## src/rtl/risc_pkg.sv

```systemverilog
// Shared types and constants for the one-cycle RISC front end.
package risc_pkg;

   typedef enum logic [1:0] {
      IDLE = 2'd0,
      REQ  = 2'd1,
      WAIT = 2'd2,
      HOLD = 2'd3
   } fetch_state_t;

   localparam logic [31:0] NOP_INSTR = 32'h0000_0013;

endpackage

```

## src/rtl/instr_fetch_mod.sv

```systemverilog
// Instruction fetch stage: one outstanding req/gnt/rvalid read, valid/ready hand-off to decode.
// Optional MISALIGN_TRAP_EN: misaligned PCs skip the memory read and present a flagged NOP.
//
// state | meaning
// IDLE  | settle cycle after reset, always moves to REQ
// REQ   | request held to imem until gnt; pc_i sampled on the first cycle
// WAIT  | awaiting rvalid; data discarded when a redirect occurred meanwhile
// HOLD  | instruction presented to decode until consumed or flushed
module instr_fetch_mod #(
   parameter int unsigned N         = 10,
   parameter logic [31:0] NOP_INSTR = risc_pkg::NOP_INSTR
) (
   input  logic          clk,
   input  logic          rst_n,
   input  logic [N-1:0]  pc_i,
   input  logic          flush_i,
   output logic          imem_req_o,
   output logic [N-1:0]  imem_addr_o,
   input  logic          imem_gnt_i,
   input  logic          imem_rvalid_i,
   input  logic [31:0]   imem_rdata_i,
   output logic [31:0]   instr_o,
   output logic [N-1:0]  instr_pc_o,
   output logic          instr_valid_o,
   input  logic          instr_ready_i,
   output logic          misalign_o,
   output logic          stall_o
);
   import risc_pkg::*;

   fetch_state_t r_state;
   fetch_state_t w_state_nxt;

   logic          r_first;
   logic          r_drop;
   logic          r_valid;
   logic          r_misalign;
   logic [N-1:0]  r_addr;
   logic [N-1:0]  r_instr_pc;
   logic [31:0]   r_instr;

   logic [N-1:0]  w_pc_align;
   logic          w_mis;
   logic          w_drop;

   assign w_pc_align = pc_i & ~{{(N-2){1'b0}}, 2'b11};

`ifdef MISALIGN_TRAP_EN
   assign w_mis = (r_state == REQ) && r_first && (pc_i[1:0] != 2'b00);
`else
   assign w_mis = 1'b0;
`endif

   // A redirect in the same cycle as rvalid also kills the returning word.
   assign w_drop = r_drop | flush_i;

   // The PC only settles once REQ is entered, so the first REQ cycle looks at pc_i directly.
   assign imem_addr_o   = (r_state == REQ && r_first) ? w_pc_align : r_addr;
   assign imem_req_o    = (r_state == REQ) && !w_mis;
   assign instr_o       = r_instr;
   assign instr_pc_o    = r_instr_pc;
   assign instr_valid_o = r_valid;
   assign misalign_o    = r_misalign;
   assign stall_o       = ~((r_valid & instr_ready_i) | flush_i);

   always_comb begin
      w_state_nxt = r_state;
      case (r_state)
         IDLE: w_state_nxt = REQ;
         REQ: begin
            if (w_mis)
               w_state_nxt = flush_i ? REQ : HOLD;
            else if (imem_gnt_i)
               w_state_nxt = WAIT;
         end
         WAIT: begin
            if (imem_rvalid_i)
               w_state_nxt = w_drop ? REQ : HOLD;
         end
         HOLD: begin
            if (instr_ready_i || flush_i)
               w_state_nxt = REQ;
         end
         default: w_state_nxt = IDLE;
      endcase
   end

   always_ff @(posedge clk or negedge rst_n) begin
      if (!rst_n) begin
         r_state    <= IDLE;
         r_first    <= 1'b0;
         r_drop     <= 1'b0;
         r_valid    <= 1'b0;
         r_misalign <= 1'b0;
         r_addr     <= '0;
         r_instr_pc <= '0;
         r_instr    <= NOP_INSTR;
      end else begin
         r_state <= w_state_nxt;
         r_first <= (w_state_nxt == REQ) && ((r_state != REQ) || w_mis);

         if (r_state == REQ && r_first)
            r_addr <= w_pc_align;

         case (r_state)
            REQ: begin
               // No request goes out for a trapped PC, so there is nothing to drop.
               if (flush_i && !w_mis)
                  r_drop <= 1'b1;
               if (w_mis && !flush_i) begin
                  r_valid    <= 1'b1;
                  r_instr    <= NOP_INSTR;
                  r_instr_pc <= pc_i;
                  r_misalign <= 1'b1;
               end
            end
            WAIT: begin
               if (flush_i)
                  r_drop <= 1'b1;
               if (imem_rvalid_i) begin
                  if (w_drop) begin
                     r_drop <= 1'b0;
                  end else begin
                     r_valid    <= 1'b1;
                     r_instr    <= imem_rdata_i;
                     r_instr_pc <= r_addr;
                     r_misalign <= 1'b0;
                  end
               end
            end
            HOLD: begin
               if (instr_ready_i || flush_i) begin
                  r_valid    <= 1'b0;
                  r_instr    <= NOP_INSTR;
                  r_misalign <= 1'b0;
               end
            end
            default: ;
         endcase
      end
   end

endmodule

```

## config.mk

```make
export PLATFORM = asap7
export DESIGN_NAME = instr_fetch_mod
export DESIGN_NICKNAME = d
export VERILOG_FILES = /design/src/rtl/risc_pkg.sv /design/src/rtl/instr_fetch_mod.sv
export SDC_FILE = /design/constraint.sdc
export NUM_CORES = 1
export LEC_CHECK = 0
export BUFFER_PORTS_ARGS = -buffer_cell BUFx2_ASAP7_75t_R
export CORE_ASPECT_RATIO = 1.4
export CORE_MARGIN = 0.5
export CORE_UTILIZATION = 55
export CORNER = BC
export DETAILED_ROUTE_END_ITERATION = 16
export PLACE_DENSITY = 0.87
export SYNTH_ARGS = -nofsm -noshare
export SYNTH_HDL_FRONTEND = slang
export SYNTH_SLANG_ARGS = --single-unit
```

## constraint.sdc

```tcl
# times in ps, capacitances in fF
create_clock -name clk -period 405 [get_ports clk]
set_input_delay 40.5 -clock clk [delete_from_list [all_inputs] [get_ports clk]]
set_output_delay 40.5 -clock clk [all_outputs]
set_load 5 [all_outputs]
```

==> results.toml, run 1 <==
[status]
run_status = "completed"

[cells_and_area]
diodes = 0
nFillCells = 334
multi_input_area_um2 = 10.6
drive_gt1_frac = 0.369
area_growth_pct = 32.5
seqCellArea_um2 = 21.6
post-route-cell-area_um2 = 49.6
fin_nets = 449

[min_path]
hp-class = "primary input to flip-flop"

[placed_design]
place.gp.congestion = 0.528
dpl-instance-area_um2 = 48.0
hpwl_um = 478
port_buffers = 100

[yosys]
ys_types = 22
async_flop_share = 1.00
yosys.area.top_type = "DFFASRHQNx1"
syn_area_um2 = 37.5
ys_seq_area_frac = 0.577
synth.most_common_cell = "INVx1"
synthTopCellsByArea = "DFFASRHQNx1, OAI22x1, INVx1"
synth_flop_cell = "DFFASRHQNx1"
synth_common_cells = "INVx1, DFFASRHQNx1, OAI22x1"
syn_inst = 244
syn_area_per_cell_um2 = 0.154
synth_warnings = 1
synth_seq_cells = 57
netlist.area_leader.share = 0.577

[routing]
drt_iter0_markers = 62
first_pass_iters = 4
ant_nets = 0
via_per_inst = 5.38
vias = 2570
wire_per_inst_um = 1.31
drc_errors = 0
wirelength_um = 627

[clock_network]
cts_tree = "done"
cts_root_buffer = "BUFx2"
cts_max_level = 3
cts_resized = 0
numCtsBuffers = 9
clk_latency_ps = 44
clkTransAtPathRegs_ps = 23
cts.path.max_buffers = 2
clock-sinks = 57

[floorplan]
die_y_um = 10.8
dieArea_um2 = 85.8
die_x_um = 7.97
coreArea_um2 = 67.2
io_pins = 104
start_util = 0.558
rows = 36

[worst_setup_path]
critPathBufInv = 2
crit_path_top_delay_cell = "OR3x1"
critPathMaxFanout = 18
critPathMaxStageDelay_ps = 63
arrival_ps = 253
critPathCaptureType = "primary output"
start_kind = "flip-flop"
cp_top_family = "simple AND/OR/NAND/NOR gates"
critPathKind = "flip-flop to primary output"
critPathRequiredTime_ps = 365
crit_chain = "INVx1, OR3x1, NAND2x1, OA21x2, BUFx2"

[job]
maxCapViolCount = 0

[global_routing]
grt_pass1_vias = 2474
track_usage = 0.0975
grt_pass1_wl_mm = 1.01
grt_overflow = 0
m3_usage = 0.188
grt_max_degree = 58
grt_use_m2 = 0.208
grt.m4_usage = 0.0369
grt.busiest_layer = "M2"

[timing]
setup_viol = 0
drv_slew = 0
final.min_clock_period_ps = 294
slew_headroom = 0.385
skew_ps = 3.56
clock.fmax_mhz = 3400
rsz0062_at_grt = "no"
finalSetupTns_ps = 0
finalCritPeriodShare = 0.726
final_hold_viol_count = 0
worst_pin_slew_ps = 197

[power]
leakage_nw = 21.4
pwr_density_cell_nw_per_um2 = 14900
finalPower_uw = 739
peakVddDrop_uv = 3040
-- stage by stage --
step,setup slack [ps],hold slack [ps],util,cells
2_1_floorplan,214,14.7,-,300
3_3_place_gp,167,38.3,0.712,460
3_5_place_dp,165,38.3,0.715,461
4_1_cts,114,2.81,0.739,478
5_1_grt,101,0.207,0.739,478
6_report,111,3.72,0.739,478
-- power breakdown --
group          internal, mW  switching [mW]
clock network        0.0731          0.0788
logic                 0.129           0.198
registers             0.224          0.0369
-- registers in the layout (all words and copies together), names as in the netlist --
name and count:
r_first 1, instr_o 32, r_drop 1, instr_pc_o 10, r_state 2, r_addr 10
instr_valid_o 1
-- cell usage in the layout, fill, tap and decap left out --
cell | Yosys | layout
BUFx2 | 2 | 110
INVx1 | 78 | 78
DFFASRHQNx1 | 57 | 57
TIEHIx1 | 1 | 57
OAI22x1 | 29 | 29
NAND2x1 | 20 | 20
OA21x2 | 20 | 20
INVx3 | 1 | 5
AO21x1 | 4 | 4
OA22x2 | 4 | 4
AND2x2 | 3 | 3
OR3x1 | 3 | 3
AOI21x1 | 3 | 3
NOR2x1 | 2 | 2
BUFx8 | 0 | 2
BUFx12 | 0 | 2
BUFx3 | 6 | 2
AND3x1 | 1 | 1
OA211x2 | 1 | 1
OR5x1 | 1 | 1
AND5x2 | 1 | 1
TIELOx1 | 1 | 1
-- routing by layer --
layer	share of wire	wire length, um
M7	0	0
M6	0	0
M4	0.11	67
M2	0.31	197
M5	0.077	48
M3	0.50	314
-- worst min-delay path: stages --
cell	delay [ps]
BUFx2	10
INVx1	6
OAI22x1	6
-- area by class of cell --
cell class	count	area share
Clock buffer	12	0.0250
Clock inverter	4	0.00587
Inverter	79	0.0702
Multi-Input combinational cell	92	0.214
Sequential cell	57	0.435
Tap cell	72	0.0423
Tie cell	58	0.0511
Timing Repair Buffer	104	0.157
-- final timing paths --
| kind | startpoint | to | slack (ps) | cells after the start |
|---|---|---|---|---|
| min in group asynchronous | rst_n | instr_o[21]$_DFFE_PN0P_ | 25 | 1 |
| max reg2reg | r_state[0]$_DFF_PN0_ | instr_o[31]$_DFFE_PN0P_ | 182 | 6 |
| min reg2reg | instr_o[2]$_DFFE_PN0P_ | instr_o[2]$_DFFE_PN0P_ | 38 | 1 |
| max | r_state[1]$_DFF_PN0_ | imem_addr_o[6] | 111 | 5 |
| max in group asynchronous | rst_n | instr_o[0]$_DFFE_PN1P_ | 303 | 1 |
| min | imem_rdata_i[21] | instr_o[21]$_DFFE_PN0P_ | 4 | 3 |
-- cells by family after synthesis --
family | Yosys count | synth area share
other cells | 2 | 0.00234
flops | 57 | 0.577
simple gates | 31 | 0.0786
compound gates | 61 | 0.205
buf+inv | 93 | 0.137
-- what timing repair did --
action	CTS	global route
setup endpoints to repair	0	0
setup buffers	0	0
endpoints found under the hold margin	1	0
hold buffers	1	0
Power figures use the tool's default switching activity.
==> inputs of run 2 (changes only) <==
CORE_UTILIZATION = 46   (was 55)
PLACE_DENSITY = 0.78   (was 0.87)
clock period = 260 ps   (was 405 ps; I/O delays follow)
==> run 2 against run 1 <==
Compared with the run above: power up 62%; clock power up 66%; sequential power up 54%; combinational power up 66%; count of clock-buffer cells in the layout up 2; clock skew up 0.18 ps; critical endpoint is now imem_addr_o[2]; wire length up 13%; global-route usage down 0.79 points; worst setup slack worse by 99 ps.
==> results.toml, run 2 (synthesis gave the netlist of run 1 again) <==
[status]
run_status = "completed"

[power]
peakVddDrop_uv = 4940
finalPower_mw = 1.20
pwr_density_cell_nw_per_um2 = 22000
leakage_nw = 24.4

[floorplan]
start_util = 0.471
coreArea_um2 = 79.6
die_y_um = 11.7
io_pins = 104
die_x_um = 8.63
dieArea_um2 = 101
rows = 39

[cells_and_area]
stdcell_count = 547
fin_util = 0.686
layout_common_cells = "BUFx2, INVx1, DFFASRHQNx1, TIEHIx1, OAI22x1"
area_growth_pct = 45.7
largest_reg_flops = 32
post-route-cell-area_um2 = 54.6
drive_gt1_frac = 0.456
diodes = 0
fin_nets = 513
mostFrequentLayoutCell = "BUFx2"

[routing]
ant_nets = 0
wirelength_um = 711
drc_errors = 0
vias = 2860
wire_per_inst_um = 1.30
via_per_inst = 5.23
drt_iter0_markers = 25
first_pass_iters = 3

[worst_setup_path]
critPathCaptureType = "primary output"
critPathKind = "flip-flop to primary output"
start_kind = "flip-flop"
crit_path_top_delay_cell = "DFFASRHQNx1"
critPathMaxFanout = 18
critPathMaxStageDelay_ps = 61
crit_chain = "INVx2, OR3x1, BUFx3, NAND2x1, OA21x2, BUFx2"
arrival_ps = 222
critPathRequiredTime_ps = 234

[global_routing]
grt_pass1_vias = 2672
grt_overflow = 0
track_usage = 0.0895
grt_max_degree = 39
grt_pass1_wl_mm = 1.14

[timing]
setup_ws_ps = 11.7
drv_slew = 0
setup_viol = 0
final_hold_viol_count = 0
whs_ps = 2.40
final.min_clock_period_ps = 248
slew_headroom = 0.602
worst_pin_slew_ps = 127
skew_ps = 3.75
rsz0062_at_grt = "no"
clock.fmax_mhz = 4030
finalSetupTns_ps = 0
finalCritPeriodShare = 0.955

[placed_design]
port_buffers = 100
place_inst = 468
dpl-instance-area_um2 = 48.2
place.gp.congestion = 0.546
dp_slack_ps = 56.0
hpwl_um = 485

[clock_network]
numCtsBuffers = 9
clock-sinks = 57
clk_latency_ps = 44
cts.path.max_buffers = 2
cts_max_level = 3
cts_tree = "done"
cts_root_buffer = "BUFx2"
clkTransAtPathRegs_ps = 20

[job]
maxCapViolCount = 0

[min_path]
hp-class = "primary input to flip-flop"
run 2: power by group:
part,switching [mW],internal [mW],leakage (nW),total [mW]
combinational,0.321,0.223,17.0,0.544
clock,0.114,0.138,1.24,0.252
sequential,0.0541,0.348,6.13,0.402
total,0.489,0.709,24.4,1.20
run 2: critical path: cells and delay by family (launching register included):
kind            cells  cell delay (ps)
compound gates      1               18
simple gates        2               36
flops               1               61
buf+inv             3               58
run 2: area by class of cell:
type | instances | area, um2
Fill cell | 400 | 25.0
Sequential cell | 57 | 21.6
Timing Repair Buffer | 168 | 12.4
Multi-Input combinational cell | 92 | 10.6
Inverter | 79 | 3.50
Tie cell | 58 | 2.54
Tap cell | 78 | 2.27
Clock buffer | 14 | 1.55
Clock inverter | 1 | 0.0729
run 2: layer usage:
metal / vias to the layer above / GRT usage / wire length (um)
M1: 1128 / - / -
M2: 1479 / 0.184 / 237
M3: 186 / 0.178 / 365
M4: 67 / 0.0331 / 65
M5: 0 / 0.0484 / 43
M6: 0 / 0 / 0
M7: - / 0 / 0
run 2: worst paths after layout:
path                                         startpoint  slack (ps)  cells after the start                       to
worst max register to register     r_state[1]$_DFF_PN0_          52                      4  instr_o[30]$_DFFE_PN0P_
worst min-delay path                   imem_rdata_i[24]           2                      4  instr_o[24]$_DFFE_PN0P_
worst min register to register  instr_o[25]$_DFFE_PN0P_          38                      1  instr_o[25]$_DFFE_PN0P_
min in group asynchronous                         rst_n          13                      2  instr_o[21]$_DFFE_PN0P_
max in group asynchronous                         rst_n         171                      3  instr_o[29]$_DFFE_PN0P_
worst max-delay path               r_state[1]$_DFF_PN0_          12                      6           imem_addr_o[2]
run 2: what timing repair did:
item | CTS | global route
gates resized for setup | 0 | 1
setup buffers | 0 | 4
setup endpoints to repair | 0 | 8
hold buffers | 43 | 17
hold endpoints to repair | 42 | 18
==> inputs of run 3 (changes only) <==
CORE_UTILIZATION = 55   (was 46)
PLACE_DENSITY = 0.87   (was 0.78)
clock period = 300 ps   (was 260 ps; I/O delays follow)
==> run 3 against run 2 <==
Compared with the run above: utilization up 9.6 points; cell count down 5.3%; worst setup slack better by 6.4 ps; hold slack better by 0.15 ps; sequential power down 12%; register-to-register slack better by 40 ps; wire length down 2.7%.
==> results.toml, run 3 (synthesis gave the netlist of run 1 again) <==
[status]
run_status = "completed"

[routing]
vias = 2814
dr_wl_m4_um = 74
ant_nets = 0
first_pass_iters = 4
drt-m2-wl_um = 218
via_per_inst = 5.43
drc_errors = 0
dr_wl_m3_um = 357
wire_per_inst_um = 1.34
drt_iter0_markers = 41
wirelength_um = 692

[power]
p_comb_frac = 0.440
netSwitchingFraction = 0.415
leakage_nw = 23.0
pwr_density_cell_nw_per_um2 = 19300
seqPwrFrac = 0.349
p_switching_uw = 419
peakVddDrop_uv = 4870
power_frac_clock = 0.211
internal_power_uw = 591

[timing]
setup_viol = 0
finalSetupTns_ps = 0
finalCritPeriodShare = 0.940
clock.fmax_mhz = 3550
final_hold_viol_count = 0
slew_headroom = 0.407
skew_ps = 3.78
drv_slew = 0
final.min_clock_period_ps = 282
rsz0062_at_grt = "no"
worst_pin_slew_ps = 190

[clock_network]
cts_tree = "done"
clock-sinks = 57
cts_max_level = 3
clk_latency_ps = 44
cts.path.max_buffers = 2
clkTransAtPathRegs_ps = 20
numCtsBuffers = 9
cts_hold_buf = 41
cts_root_buffer = "BUFx2"
cts_resized = 0
cts_setup_buffers = 0

[cells_and_area]
area_growth_pct = 40.1
largest_reg_flops = 32
layout_common_cells = "BUFx2, INVx1, DFFASRHQNx1, TIEHIx1, OAI22x1"
fin_nets = 489
drive_gt1_frac = 0.426
fin_util = 0.781
nFillCells = 307
mostFrequentLayoutCell = "BUFx2"
diodes = 0

[floorplan]
start_util = 0.558
die_x_um = 7.97
coreArea_um2 = 67.2
dieArea_um2 = 85.8
die_y_um = 10.8
io_pins = 104
rows = 36

[worst_setup_path]
start_kind = "flip-flop"
arrival_ps = 252
critPathRequiredTime_ps = 270
critPathMaxFanout = 18
critPathKind = "flip-flop to primary output"
critPathCaptureType = "primary output"

[global_routing]
grt_pass1_wl_mm = 1.11
grt_max_degree = 58
grt_overflow = 0
track_usage = 0.106
grt_pass1_vias = 2600

[placed_design]
port_buffers = 100
place.gp.congestion = 0.518
hpwl_um = 479

[min_path]
hp-class = "primary input to flip-flop"

[job]
maxCapViolCount = 0
[run 3: worst max-delay path: stages, from the launching register on]
cell and delay (ps):
DFFASRHQNx1 61, INVx1 20, OR3x1 63, NAND2x1 20
OA21x2 19, BUFx2 20
[run 3: metal layers]
layer	GRT usage	share of wire
M4	0.0390	0.11
M2	0.222	0.32
M5	0.0455	0.062
M7	0	0
M3	0.218	0.52
M6	0	0
[run 3: through the flow]
| stage | worst slack, ps | hold WS [ps] | total power, mW | instance area (um2) | instances |
|---|---|---|---|---|---|
| after CTS | 21.1 | 2.26 | 1.01 | 52.5 | 518 |
| after detailed placement | 70.8 | 38.3 | 0.791 | 47.9 | 461 |
| after floorplan | 120 | 4.21 | 0.704 | 39.9 | 300 |
| final | 18.1 | 2.54 | 1.01 | 52.5 | 518 |
| after global placement | 73.8 | 38.3 | 0.786 | 47.9 | 461 |
| after global routing | 9.60 | 0.465 | 1.04 | 52.5 | 518 |
[run 3: cell type report]
type                            instances  area [um2]  share of cell area
Sequential cell                        57        21.6               0.412
Clock inverter                          1      0.0729             0.00139
Timing Repair Buffer                  144        10.5               0.201
Clock buffer                           15        1.52              0.0289
Tie cell                               58        2.54              0.0483
Multi-Input combinational cell         92        10.6               0.202
Inverter                               79        3.48              0.0664
Tap cell                               72        2.10              0.0400
[run 3: worst paths after layout]
kind / start / endpoint / slack (ps) / depth (start not counted)
max in group asynchronous: rst_n / instr_o[1]$_DFFE_PN1P_ / 207 / 1
max: r_state[1]$_DFF_PN0_ / imem_addr_o[6] / 18 / 5
min reg2reg: instr_o[29]$_DFFE_PN0P_ / instr_o[29]$_DFFE_PN0P_ / 38 / 1
min: imem_gnt_i / r_state[0]$_DFF_PN0_ / 3 / 3
max reg2reg: r_state[0]$_DFF_PN0_ / instr_o[2]$_DFFE_PN0P_ / 92 / 4
min in group asynchronous: rst_n / instr_o[24]$_DFFE_PN0P_ / 16 / 1
[run 3: power by group through the flow]
stage	clock network, mW	registers, mW	logic (mW)
global placement	0	0.358	0.428
detailed placement	0	0.359	0.432
floorplan	0	0.344	0.361
CTS	0.215	0.352	0.445
global route	0.224	0.356	0.461
finish	0.213	0.352	0.445
